--- src/rtl/weight_serializer.sv ---
// Weight serializer: buffers sign-magnitude weights in a small FIFO and streams
// them MSB-first (sign last) with the one-cycle enable lead the multiplier needs.
module weight_serializer #(
    parameter int DATA_WIDTH = 16,
    parameter int FIFO_DEPTH = 2
) (
    input  logic                  clk,
    input  logic                  reset,
    input  logic [DATA_WIDTH-1:0] w_data,
    input  logic                  w_valid,
    output logic                  w_ready,
    input  logic                  flush,
    output logic                  mult_enable,
    output logic                  weight_bit,
    output logic                  result_valid,
    output logic                  busy
);

    localparam int AW = $clog2(FIFO_DEPTH);
    localparam int CW = AW + 1;

    localparam logic [1:0] ST_IDLE  = 2'd0;
    localparam logic [1:0] ST_LEAD  = 2'd1;
    localparam logic [1:0] ST_SHIFT = 2'd2;

    localparam logic [3:0] LAST_BIT = 4'(DATA_WIDTH - 1);

    logic [1:0]            state_q, state_d;
    logic [3:0]            cnt_q, cnt_d;
    logic [DATA_WIDTH-1:0] shreg_q, shreg_d;
    logic                  rv_q, rv_d;
    logic [AW-1:0]         wr_ptr_q, wr_ptr_d;
    logic [AW-1:0]         rd_ptr_q, rd_ptr_d;
    logic [CW-1:0]         count_q, count_d;
    logic [DATA_WIDTH-1:0] mem_q [FIFO_DEPTH];

    logic                  fifo_empty;
    logic                  fifo_full;
    logic                  push;
    logic                  pop;
    logic [DATA_WIDTH-1:0] head;

    assign fifo_empty = (count_q == '0);
    assign fifo_full  = (count_q == CW'(FIFO_DEPTH));
    assign w_ready    = reset & ~fifo_full;
    assign push       = w_valid & w_ready & ~flush;
    assign head       = mem_q[rd_ptr_q];

    always_comb begin
        state_d = state_q;
        cnt_d   = cnt_q;
        shreg_d = shreg_q;
        rv_d    = 1'b0;
        pop     = 1'b0;
        case (state_q)
            ST_IDLE: begin
                if (!fifo_empty) state_d = ST_LEAD;
            end
            ST_LEAD: begin
                // Word is rotated so the sign falls out after the magnitude bits.
                pop     = 1'b1;
                shreg_d = {head[DATA_WIDTH-2:0], head[DATA_WIDTH-1]};
                cnt_d   = '0;
                state_d = ST_SHIFT;
            end
            ST_SHIFT: begin
                shreg_d = {shreg_q[DATA_WIDTH-2:0], 1'b0};
                cnt_d   = cnt_q + 4'd1;
                if (cnt_q == LAST_BIT) begin
                    rv_d = 1'b1;
                    if (!fifo_empty) begin
                        pop     = 1'b1;
                        shreg_d = {head[DATA_WIDTH-2:0], head[DATA_WIDTH-1]};
                        cnt_d   = '0;
                    end else begin
                        state_d = ST_IDLE;
                    end
                end
            end
            default: state_d = ST_IDLE;
        endcase
        if (flush) begin
            state_d = ST_IDLE;
            cnt_d   = '0;
            shreg_d = '0;
            rv_d    = 1'b0;
            pop     = 1'b0;
        end
    end

    always_comb begin
        wr_ptr_d = wr_ptr_q;
        rd_ptr_d = rd_ptr_q;
        count_d  = count_q;
        if (flush) begin
            wr_ptr_d = '0;
            rd_ptr_d = '0;
            count_d  = '0;
        end else begin
            if (push) wr_ptr_d = wr_ptr_q + 1'b1;
            if (pop)  rd_ptr_d = rd_ptr_q + 1'b1;
            case ({push, pop})
                2'b10:   count_d = count_q + CW'(1);
                2'b01:   count_d = count_q - CW'(1);
                default: count_d = count_q;
            endcase
        end
    end

    always_ff @(posedge clk or negedge reset) begin
        if (!reset) begin
            state_q  <= ST_IDLE;
            cnt_q    <= '0;
            shreg_q  <= '0;
            rv_q     <= 1'b0;
            wr_ptr_q <= '0;
            rd_ptr_q <= '0;
            count_q  <= '0;
        end else begin
            state_q  <= state_d;
            cnt_q    <= cnt_d;
            shreg_q  <= shreg_d;
            rv_q     <= rv_d;
            wr_ptr_q <= wr_ptr_d;
            rd_ptr_q <= rd_ptr_d;
            count_q  <= count_d;
        end
    end

    always_ff @(posedge clk) begin
        if (push) mem_q[wr_ptr_q] <= w_data;
    end

    // Enable leads each bit by one cycle, so the sign cycle only enables if another frame follows.
    assign mult_enable  = (state_q == ST_LEAD) |
                          ((state_q == ST_SHIFT) & ((cnt_q != LAST_BIT) | ~fifo_empty));
    assign weight_bit   = (state_q == ST_SHIFT) & shreg_q[DATA_WIDTH-1];
    assign result_valid = rv_q;
    assign busy         = (state_q != ST_IDLE) | ~fifo_empty;

endmodule

--- config.mk ---
export PLATFORM = ihp-sg13g2
export DESIGN_NAME = weight_serializer
export DESIGN_NICKNAME = d
export VERILOG_FILES = /design/src/rtl/weight_serializer.sv
export SDC_FILE = /design/constraint.sdc
export NUM_CORES = 1
export LEC_CHECK = 0
export BUFFER_PORTS_ARGS = -buffer_cell sg13g2_buf_2
export CAP_MARGIN = 15
export CORE_MARGIN = 35
export CORE_UTILIZATION = 52
export DETAILED_ROUTE_END_ITERATION = 10
export PLACE_DENSITY = 0.87
export SYNTH_ARGS = -nofsm -noshare
export SYNTH_HDL_FRONTEND = slang
export SYNTH_SLANG_ARGS = --single-unit
export TNS_END_PERCENT = 20
--- constraint.sdc ---
create_clock -name clk -period 1.1 [get_ports clk]
set_input_delay 0.055 -clock clk [delete_from_list [all_inputs] [get_ports clk]]
set_output_delay 0.055 -clock clk [all_outputs]
set_load 0.1 [all_outputs]
Word level (Yosys, flattened, before mapping) --
Memory sizes are Yosys's and may differ from the RTL's. Cells that the tools add are included.
Word-level totals: output and inout port bits 5, flip-flop bits (word level) 27, memories kept 1, RAM bits 32
Cells by class: add/subtract/negate cells 5, equality and inequality tests 10, reductions and logical operators 8, multiplexer cells 28, bitwise logic cells 11
Memories:
- mem_q | depth 2, width 16, read ports 1, clocked after Yosys merged registers in 0, wr ports 1, RTL line 35 | logic [DATA_WIDTH-1:0] mem_q [FIFO_DEPTH];
Operator list (number):
- 2-to-1 mux 16 bit | 3
- case mux 16 bit (2 select lines) | 1
- 2-to-1 mux 1 bit | 12
- 2-to-1 mux 4 bit | 3
- 2-to-1 mux 2 bit | 5
- inequality test 3 bit, second input constant | 3
- case mux 4 bit (2 select lines) | 1
- equality test 2 bit, second input constant | 3
- case mux 2 bit (3 select lines) | 1
- nonzero test 2 bit | 3
- nonzero test 3 bit | 2
- bitwise AND 1 bit | 5
- adder 4 x 1 -> 4 bit, second input constant | 1
- equality test 2 x 1 -> 1 bit, second input constant | 2
- equality test 4 bit, second input constant | 1
- zero test 2 bit | 2
- inequality test 4 bit, second input constant | 1
- case mux 2 bit (2 select lines) | 1
- inverter 1 bit | 3
- bitwise OR 1 bit | 3
- AND reduction 3 bit | 1
- adder 1 bit, second input constant | 2
- adder 2 x 1 -> 2 bit, second input constant | 1
- case mux 1 bit (2 select lines) | 1
- subtractor 2 x 1 -> 2 bit, second input constant | 1

Longest topological paths before layout --
Gate-level depths: netlist of the first run.
depth in word-level cells 8, gate-level depth with buffers 6

Worst setup path before layout of the first run --
No wires, ideal clock.
path kind register to register, start point reg count_q[0], end point mem mem_q[1][10], cell stages (with the launch flop) 7, setup slack -0.299 ns, required time 0.982 ns, period minus slack after synthesis 1.399 ns, setup time 0.118 ns, arrival 1.281 ns, cells stage by stage dfrbpq_1 nand2b_1 and2_1 nand4_1 buf_2 buf_2 mux2_1
Between the ends: word-level cells in the longest chain between the ends 7
Ends and longest elaborated chain:
- start: declaration | RTL line 34 | logic [CW-1:0] count_q, count_d;
- start signal: assignment | RTL line 126 | count_q <= count_d;
- equality test 2 bit | RTL line 44 | assign fifo_full = (count_q == CW'(FIFO_DEPTH));
- inverter 1 bit | RTL line 45 | assign w_ready = reset & ~fifo_full;
- bitwise AND 1 bit | RTL line 45
- net w_ready | RTL line 11 | output logic w_ready,
- bitwise AND 1 bit (2 in series) | RTL line 46 | assign push = w_valid & w_ready & ~flush;
- 2-to-1 mux 1 bit | RTL line 131 | if (push) mem_q[wr_ptr_q] <= w_data;
- 2-to-1 mux 1 bit (not written as such) | RTL line 131
- end: declaration | RTL line 35
The timed path passes the listed nets, and every way through them passes these cells.

Final worst setup path of the first run --
start point reg cnt_q[3], end point out mult_enable
Between the ends: word-level cells in the longest chain between the ends 4
Ends and longest elaborated chain:
- start: declaration | RTL line 29 | logic [3:0] cnt_q, cnt_d;
- start signal: assignment | RTL line 121 | cnt_q <= cnt_d;
- inequality test 4 bit | RTL line 136 | ((state_q == ST_SHIFT) & ((cnt_q != LAST_BIT) | ~fifo_empty));
- bitwise OR 1 bit | RTL line 136
- bitwise AND 1 bit | RTL line 136
- bitwise OR 1 bit | RTL line 135 | assign mult_enable = (state_q == ST_LEAD) |
- end: declaration | RTL line 13 | output logic mult_enable,
No other way between the ends.

==> results of run 1 <==
## worst paths after layout
kind	start	to	depth (start not counted)	slack, ps
worst min register to register	state_q[1]	state_q[0]	1	300
max in group asynchronous	reset	cnt_q[2]	4	320
worst max register to register	state_q[0]	shreg_q[13]	6	10
worst min-delay path	w_valid	count_q[1]	5	70
min in group asynchronous	reset	wr_ptr_q	2	310
worst max-delay path	cnt_q[3]	mult_enable	5	-60
## layer usage
metal / vias to the layer above / wire [um]
Metal1: 1194 / -
Metal2: 1024 / 5728
Metal3: 97 / 3883
Metal4: 0 / 517
Metal5: - / 0
## flip-flops by register name, summed over array words and instances, names as in the netlist
name / flops
cnt_q: 4
count_q: 2
mem_q: 32
rd_ptr_q: 1
result_valid: 1
shreg_q: 16
state_q: 2
wr_ptr_q: 1
## cell type report
| cell class | count | area share (%) |
|---|---|---|
| clock buffers | 17 | 5.816 |
| clock inverters | 5 | 0.4039 |
| inverters | 4 | 0.3231 |
| multi-input cells | 181 | 31.77 |
| flip-flops and latches | 59 | 43.03 |
| tie cells | 32 | 3.446 |
| repair buffers | 88 | 15.21 |
## logic make-up after synthesis
family / Yosys count
compound gates: 20
other cells: 1
mux: 50
flops: 59
simple gates: 109
buf+inv: 19
xor+xnor: 2
## power by group
part,internal [mW],switching (mW)
combinational,0.672,0.580
sequential,3.65,0.219
clock,1.11,0.608
total,5.43,1.41
## worst reg2reg max path: stages (launching register included)
cell	delay, ps
dfrbpq_1	260
nand2b_1	130
a21oi_1	160
buf_4	160
buf_2	110
nand3_1	90
nand3_1	60
## cells in the final DEF, fill, tap and decap left out, types with 7 or more instances in the layout
cell,synthesis,layout
tiehi,1,32
nand2_1,22,21
a21oi_1,11,10
buf_1,4,27
mux2_1,40,40
dlygate4sd3_1,0,18
dfrbpq_1,59,54
inv_1,4,9
o21ai_1,7,7
mux2_2,10,10
buf_2,4,28
buf_8,5,23
buf_4,2,9
nand3_1,49,49
## synth_stat cells
master / number
a21o_1: 2
a21oi_1: 11
and2_1: 4
and4_1: 1
buf_1: 4
buf_2: 4
buf_4: 2
buf_8: 5
dfrbpq_1: 59
inv_1: 4
mux2_1: 40
mux2_2: 10
nand2_1: 22
nand2b_1: 4
nand3_1: 49
nand3b_1: 4
nand4_1: 4
nor2_1: 6
nor2_2: 1
nor2b_1: 4
nor3_1: 7
nor4_1: 1
o21ai_1: 7
or2_1: 1
or4_1: 1
tiehi: 1
xnor2_1: 1
xor2_1: 1
## timing repair
action | CTS | global route
setup endpoints to repair | 6 | 32
gates resized for setup | 14 | 11
pin swaps | 5 | 2
gates cloned | 0 | 0
endpoints found under the hold margin | 35 | 0
hold buffers | 18 | 0
setup buffers | 8 | 7
## stage by stage
stage	area, sq um	power [mW]
CTS	6661	6.811
floorplan	5492	4.708
detailed placement	5830	5.005
finish	6739	6.835
global placement	5830	4.934
global route	6739	7.082
==> results.json, run 1 <==
{
  "final_cells": 386,
  "vias": 2315,
  "yosys_warnings": 1,
  "synthCells": 260,
  "setup_slack_ps": -56.14,
  "root_buffer": "buf_4",
  "cts.sinks": 59,
  "syn_area_sq_um": 5249,
  "preCtsSetupSlack_ps": 7.522,
  "vdd_drop_max_mv": 14.24,
  "top_usage_layer": "Metal2",
  "wirelength_um": 10130,
  "dp_hpwl_um": 7006,
  "wl_per_cell_um": 26.24,
  "antenna_found_initial": 0,
  "nNetsFinal": 403,
  "cp.buffers_inverters": 2,
  "max_cap_viol_count": 0,
  "cts_tree": "built",
  "dp_cells": 334,
  "synth-simple-area-share_pct": 18.56,
  "cts-buffers-inserted": 17,
  "grt_max_degree": 17,
  "slew-limit-headroom_pct": 90.18,
  "rows": 25,
  "ys_seq_area_share_pct": 55.06,
  "numPortBuffers": 24,
  "hold_slack_ps": 67.91,
  "syn_to_final_growth_pct": 28.38,
  "cp-start-kind": "flop",
  "fillers": 386,
  "period_needed_ps": 1156,
  "drv_fanout": 1,
  "final_util_pct": 71.08,
  "fin_skew_ps": 3.005,
  "grt_pass1_wl_um": 15440,
  "powerDensity_nw_per_um2": 1014,
  "ys_types": 28,
  "crit_family": "buffers and inverters",
  "path_class": "reg2out",
  "use_metal2_pct": 13.43,
  "synthMuxAreaShare_pct": 17.63,
  "synth_xor_area_share_pct": 0.5531,
  "crit_path_cell_trace": "nand4_1 > buf_2 > o21ai_1 > nand2_2 > buf_8",
  "ios": 25,
  "drt-pass1-iter-count": 4,
  "outcome": "finished, violations left",
  "slew_violations": 0,
  "slowest_delay_ps": 190,
  "fmax_mhz": 864.9,
  "first_iter_violations": 151,
  "yosys-top-cells-area": "dfrbpq_1 (55%), mux2_1 (14%), nand3_1 (8.5%)",
  "antenna_left": 0,
  "cp.required_ps": 1040,
  "crit_fanout": 2,
  "critPathSlowestCell": "dfrbpq_2",
  "grt_usage_pct": 4.771,
  "drive_gt1_share_pct": 21.24,
  "synth-compound-area-share_pct": 3.595,
  "fp.dieArea_sq_um": 29060,
  "seqCellArea_sq_um": 2899,
  "crit_arrival_ps": 1100,
  "grt_use_metal3_pct": 6.429,
  "grt_pass1_vias": 2280,
  "synth_top_area_share_pct": 55.06,
  "rsz0062_at_grt": "yes",
  "initial_utilization_pct": 55.37,
  "die_height_um": 170.5,
  "power_leakage_nw": 229.3,
  "diodes": 0,
  "avgSynthCellArea_sq_um": 20.19,
  "viasPerCell": 5.997,
  "synth_comb_area_leader": "simple AND/OR/NAND/NOR gates",
  "tightest_slew_ps": 246.2,
  "setup_viol": 1,
  "synth-seq-cells": 59,
  "hold_path_class": "in2reg",
  "failed_checks": "fanout limit, setup timing",
  "metal4_usage_pct": 0,
  "fp.coreArea_sq_um": 9480,
  "clock_latency_ps": 330,
  "hold_violations": 0,
  "clkTransAtPathRegs_ps": 30,
  "cts_buffer_depth": 2,
  "synth_top_area_cell": "dfrbpq_1",
  "gr-total-overflow": 0,
  "drcViolationCount": 0,
  "fp.dieW_um": 170.5,
  "finalCritPeriodShare_pct": 105.1,
  "fin_tns_setup_ps": -56.14,
  "htreeDepth": 4,
  "globalplace.congestion": 0.4737,
  "multi_input_area_sq_um": 2141,
  "taps": 0,
  "endpoint_kind": "output pin"
}
Note: power is estimated with default switching activity, not from simulation.
==> run 2, diff against run 1 <==
--- a/config.mk
+++ b/config.mk
@@ -9,8 +9,10 @@
 export CAP_MARGIN = 15
 export CORE_MARGIN = 35
 export CORE_UTILIZATION = 52
+export CTS_CLUSTER_SIZE = 6
 export DETAILED_ROUTE_END_ITERATION = 10
-export PLACE_DENSITY = 0.87
+export PLACE_DENSITY = 0.84
+export REMOVE_ABC_BUFFERS = 1
 export SYNTH_ARGS = -nofsm -noshare
 export SYNTH_HDL_FRONTEND = slang
 export SYNTH_SLANG_ARGS = --single-unit
==> constraint.sdc (replaced) <==
create_clock -name clk -period 1.2 [get_ports clk]
set_input_delay 0.06 -clock clk [delete_from_list [all_inputs] [get_ports clk]]
set_output_delay 0.06 -clock clk [all_outputs]
set_load 0.1 [all_outputs]
==> results.json, run 2 (same netlist as run 1, synthesis figures left out) <==
{
  "outcome": "finished, violations left",
  "failed_checks": "fanout limit",
  "setup_slack_ps": 5.342,
  "grt_max_degree": 17,
  "gr-total-overflow": 0,
  "top_register": "mem_q",
  "drv_fanout": 1,
  "power_leakage_nw": 227.2,
  "powerDensity_nw_per_um2": 929.9,
  "reg2reg_depth": 9,
  "drt-pass1-iter-count": 4,
  "rsz0062_at_grt": "yes",
  "dp_hpwl_um": 6569,
  "post_dp_cell_area_sq_um": 5795,
  "hp-start": "w_valid",
  "preCtsSetupSlack_ps": 75.39,
  "metal4_usage_pct": 0.07655,
  "die_height_um": 170.5,
  "vias": 2238,
  "cts_buffer_depth": 2,
  "syn_to_final_growth_pct": 27.00,
  "fp.dieW_um": 170.5,
  "hold_path_class": "in2reg",
  "taps": 0,
  "setup_viol": 0,
  "diodes": 0,
  "reg.largest.list": "mem_q (32), shreg_q (16), cnt_q (4)",
  "cp.required_ps": 1140,
  "first_iter_violations": 114,
  "final_util_pct": 70.32,
  "design_area_sq_um": 6666,
  "numPortBuffers": 24,
  "wirelength_um": 9387,
  "grt_pass1_wl_um": 14640,
  "path_class": "reg2out",
  "largest_reg_flops": 32,
  "cp-start-kind": "flop",
  "wl_per_cell_um": 24.45,
  "cts_tree": "built",
  "fillers": 412,
  "initial_utilization_pct": 55.37,
  "fp.dieArea_sq_um": 29060,
  "fp.coreArea_sq_um": 9480,
  "max_cap_viol_count": 0,
  "root_buffer": "buf_4",
  "holdPathStages": 5,
  "hold_violations": 0,
  "grt_usage_pct": 4.484,
  "antenna_left": 0,
  "use_metal2_pct": 11.22,
  "drcViolationCount": 0,
  "whs_endpoint": "count_q[1]",
  "grt_use_metal3_pct": 7.080,
  "fin_tns_setup_ps": 0,
  "rrSetupSlack_ps": 40,
  "clock_latency_ps": 330,
  "clkTransAtPathRegs_ps": 30,
  "htreeDepth": 4,
  "fmax_mhz": 837.1,
  "slew-limit-headroom_pct": 88.29,
  "vdd_drop_max_mv": 8.034,
  "fin_skew_ps": 2.027,
  "period_needed_ps": 1195,
  "tightest_slew_ps": 293.7,
  "finalCritPeriodShare_pct": 99.55,
  "ios": 25,
  "final_cell_mix": "dfrbpq_1 (54), nand3_1 (49), mux2_1 (40)",
  "endpoint_kind": "output pin",
  "cts.sinks": 59,
  "nNetsFinal": 401,
  "rr_startpoint": "cnt_q[2]",
  "crit_fanout": 5,
  "slew_violations": 0,
  "globalplace.congestion": 0.4946,
  "final_common_cell": "dfrbpq_1",
  "grt_pass1_vias": 2322,
  "drive_gt1_share_pct": 20.31,
  "cts-buffers-inserted": 17,
  "antenna_found_initial": 0,
  "crit_arrival_ps": 1130,
  "timing.rr.end": "state_q[1]",
  "rows": 25,
  "viasPerCell": 5.828,
  "top_usage_layer": "Metal2"
}
-- run 2: worst max path at each step --
stage                from            to  slack [ps]  cells past startpoint
6_report         cnt_q[2]   mult_enable           5                      5
5_1_grt          cnt_q[2]   mult_enable         -70                      5
4_1_cts          cnt_q[1]   mult_enable          -1                      5
3_5_place_dp   count_q[0]  mem_q[1][10]          80                      6
3_3_place_gp   count_q[0]   mem_q[1][7]         130                      6
2_1_floorplan  count_q[0]   mem_q[1][0]        -690                      4
-- run 2: power by group --
group          internal [mW]  switching, mW  total, mW
sequential              3.34          0.189       3.53
combinational          0.597          0.501       1.10
clock                   1.01          0.553       1.57
total                   4.96           1.24       6.20
-- run 2: area by class of cell --
| cell class | count | area (sq um) | area share, % |
|---|---|---|---|
| inverters | 4 | 21.77 | 0.3266 |
| multi-input cells | 181 | 2137 | 32.06 |
| flip-flops and latches | 59 | 2899 | 43.49 |
| clock buffers | 17 | 391.9 | 5.879 |
| repair buffers | 86 | 956.2 | 14.34 |
| tie cells | 32 | 232.2 | 3.484 |
| clock inverters | 5 | 27.22 | 0.4083 |
-- run 2: what timing repair did --
item                       CTS  global route
hold endpoints to repair    35             0
setup buffers               11             6
pin swaps                    3             4
gates resized for setup      9             9
hold buffers                18             0
setup endpoints to repair    3            29
-- run 2: through the flow --
stage	total power, mW	hold slack [ps]	instances
after floorplan	4.230	112.7	276
after global placement	4.518	236.6	331
after detailed placement	4.559	232.5	331
after CTS	6.215	54.80	382
after global routing	6.439	68.78	384
final	6.199	70.75	384
-- run 2: routing by layer --
| metal | part of all wire, % | vias up | wire [um] |
|---|---|---|---|
| Metal5 | 0 | - | 0 |
| Metal4 | 2.7 | 0 | 250 |
| Metal2 | 55 | 992 | 5175 |
| Metal1 | - | 1182 | - |
| Metal3 | 42 | 64 | 3961 |
-- run 2: critical path, cell delays in order (launching register included) --
cell and delay (ps):
dfrbpq_2 200, nand4_1 150, buf_2 120, o21ai_1 140, nand2_2 90, buf_8 120
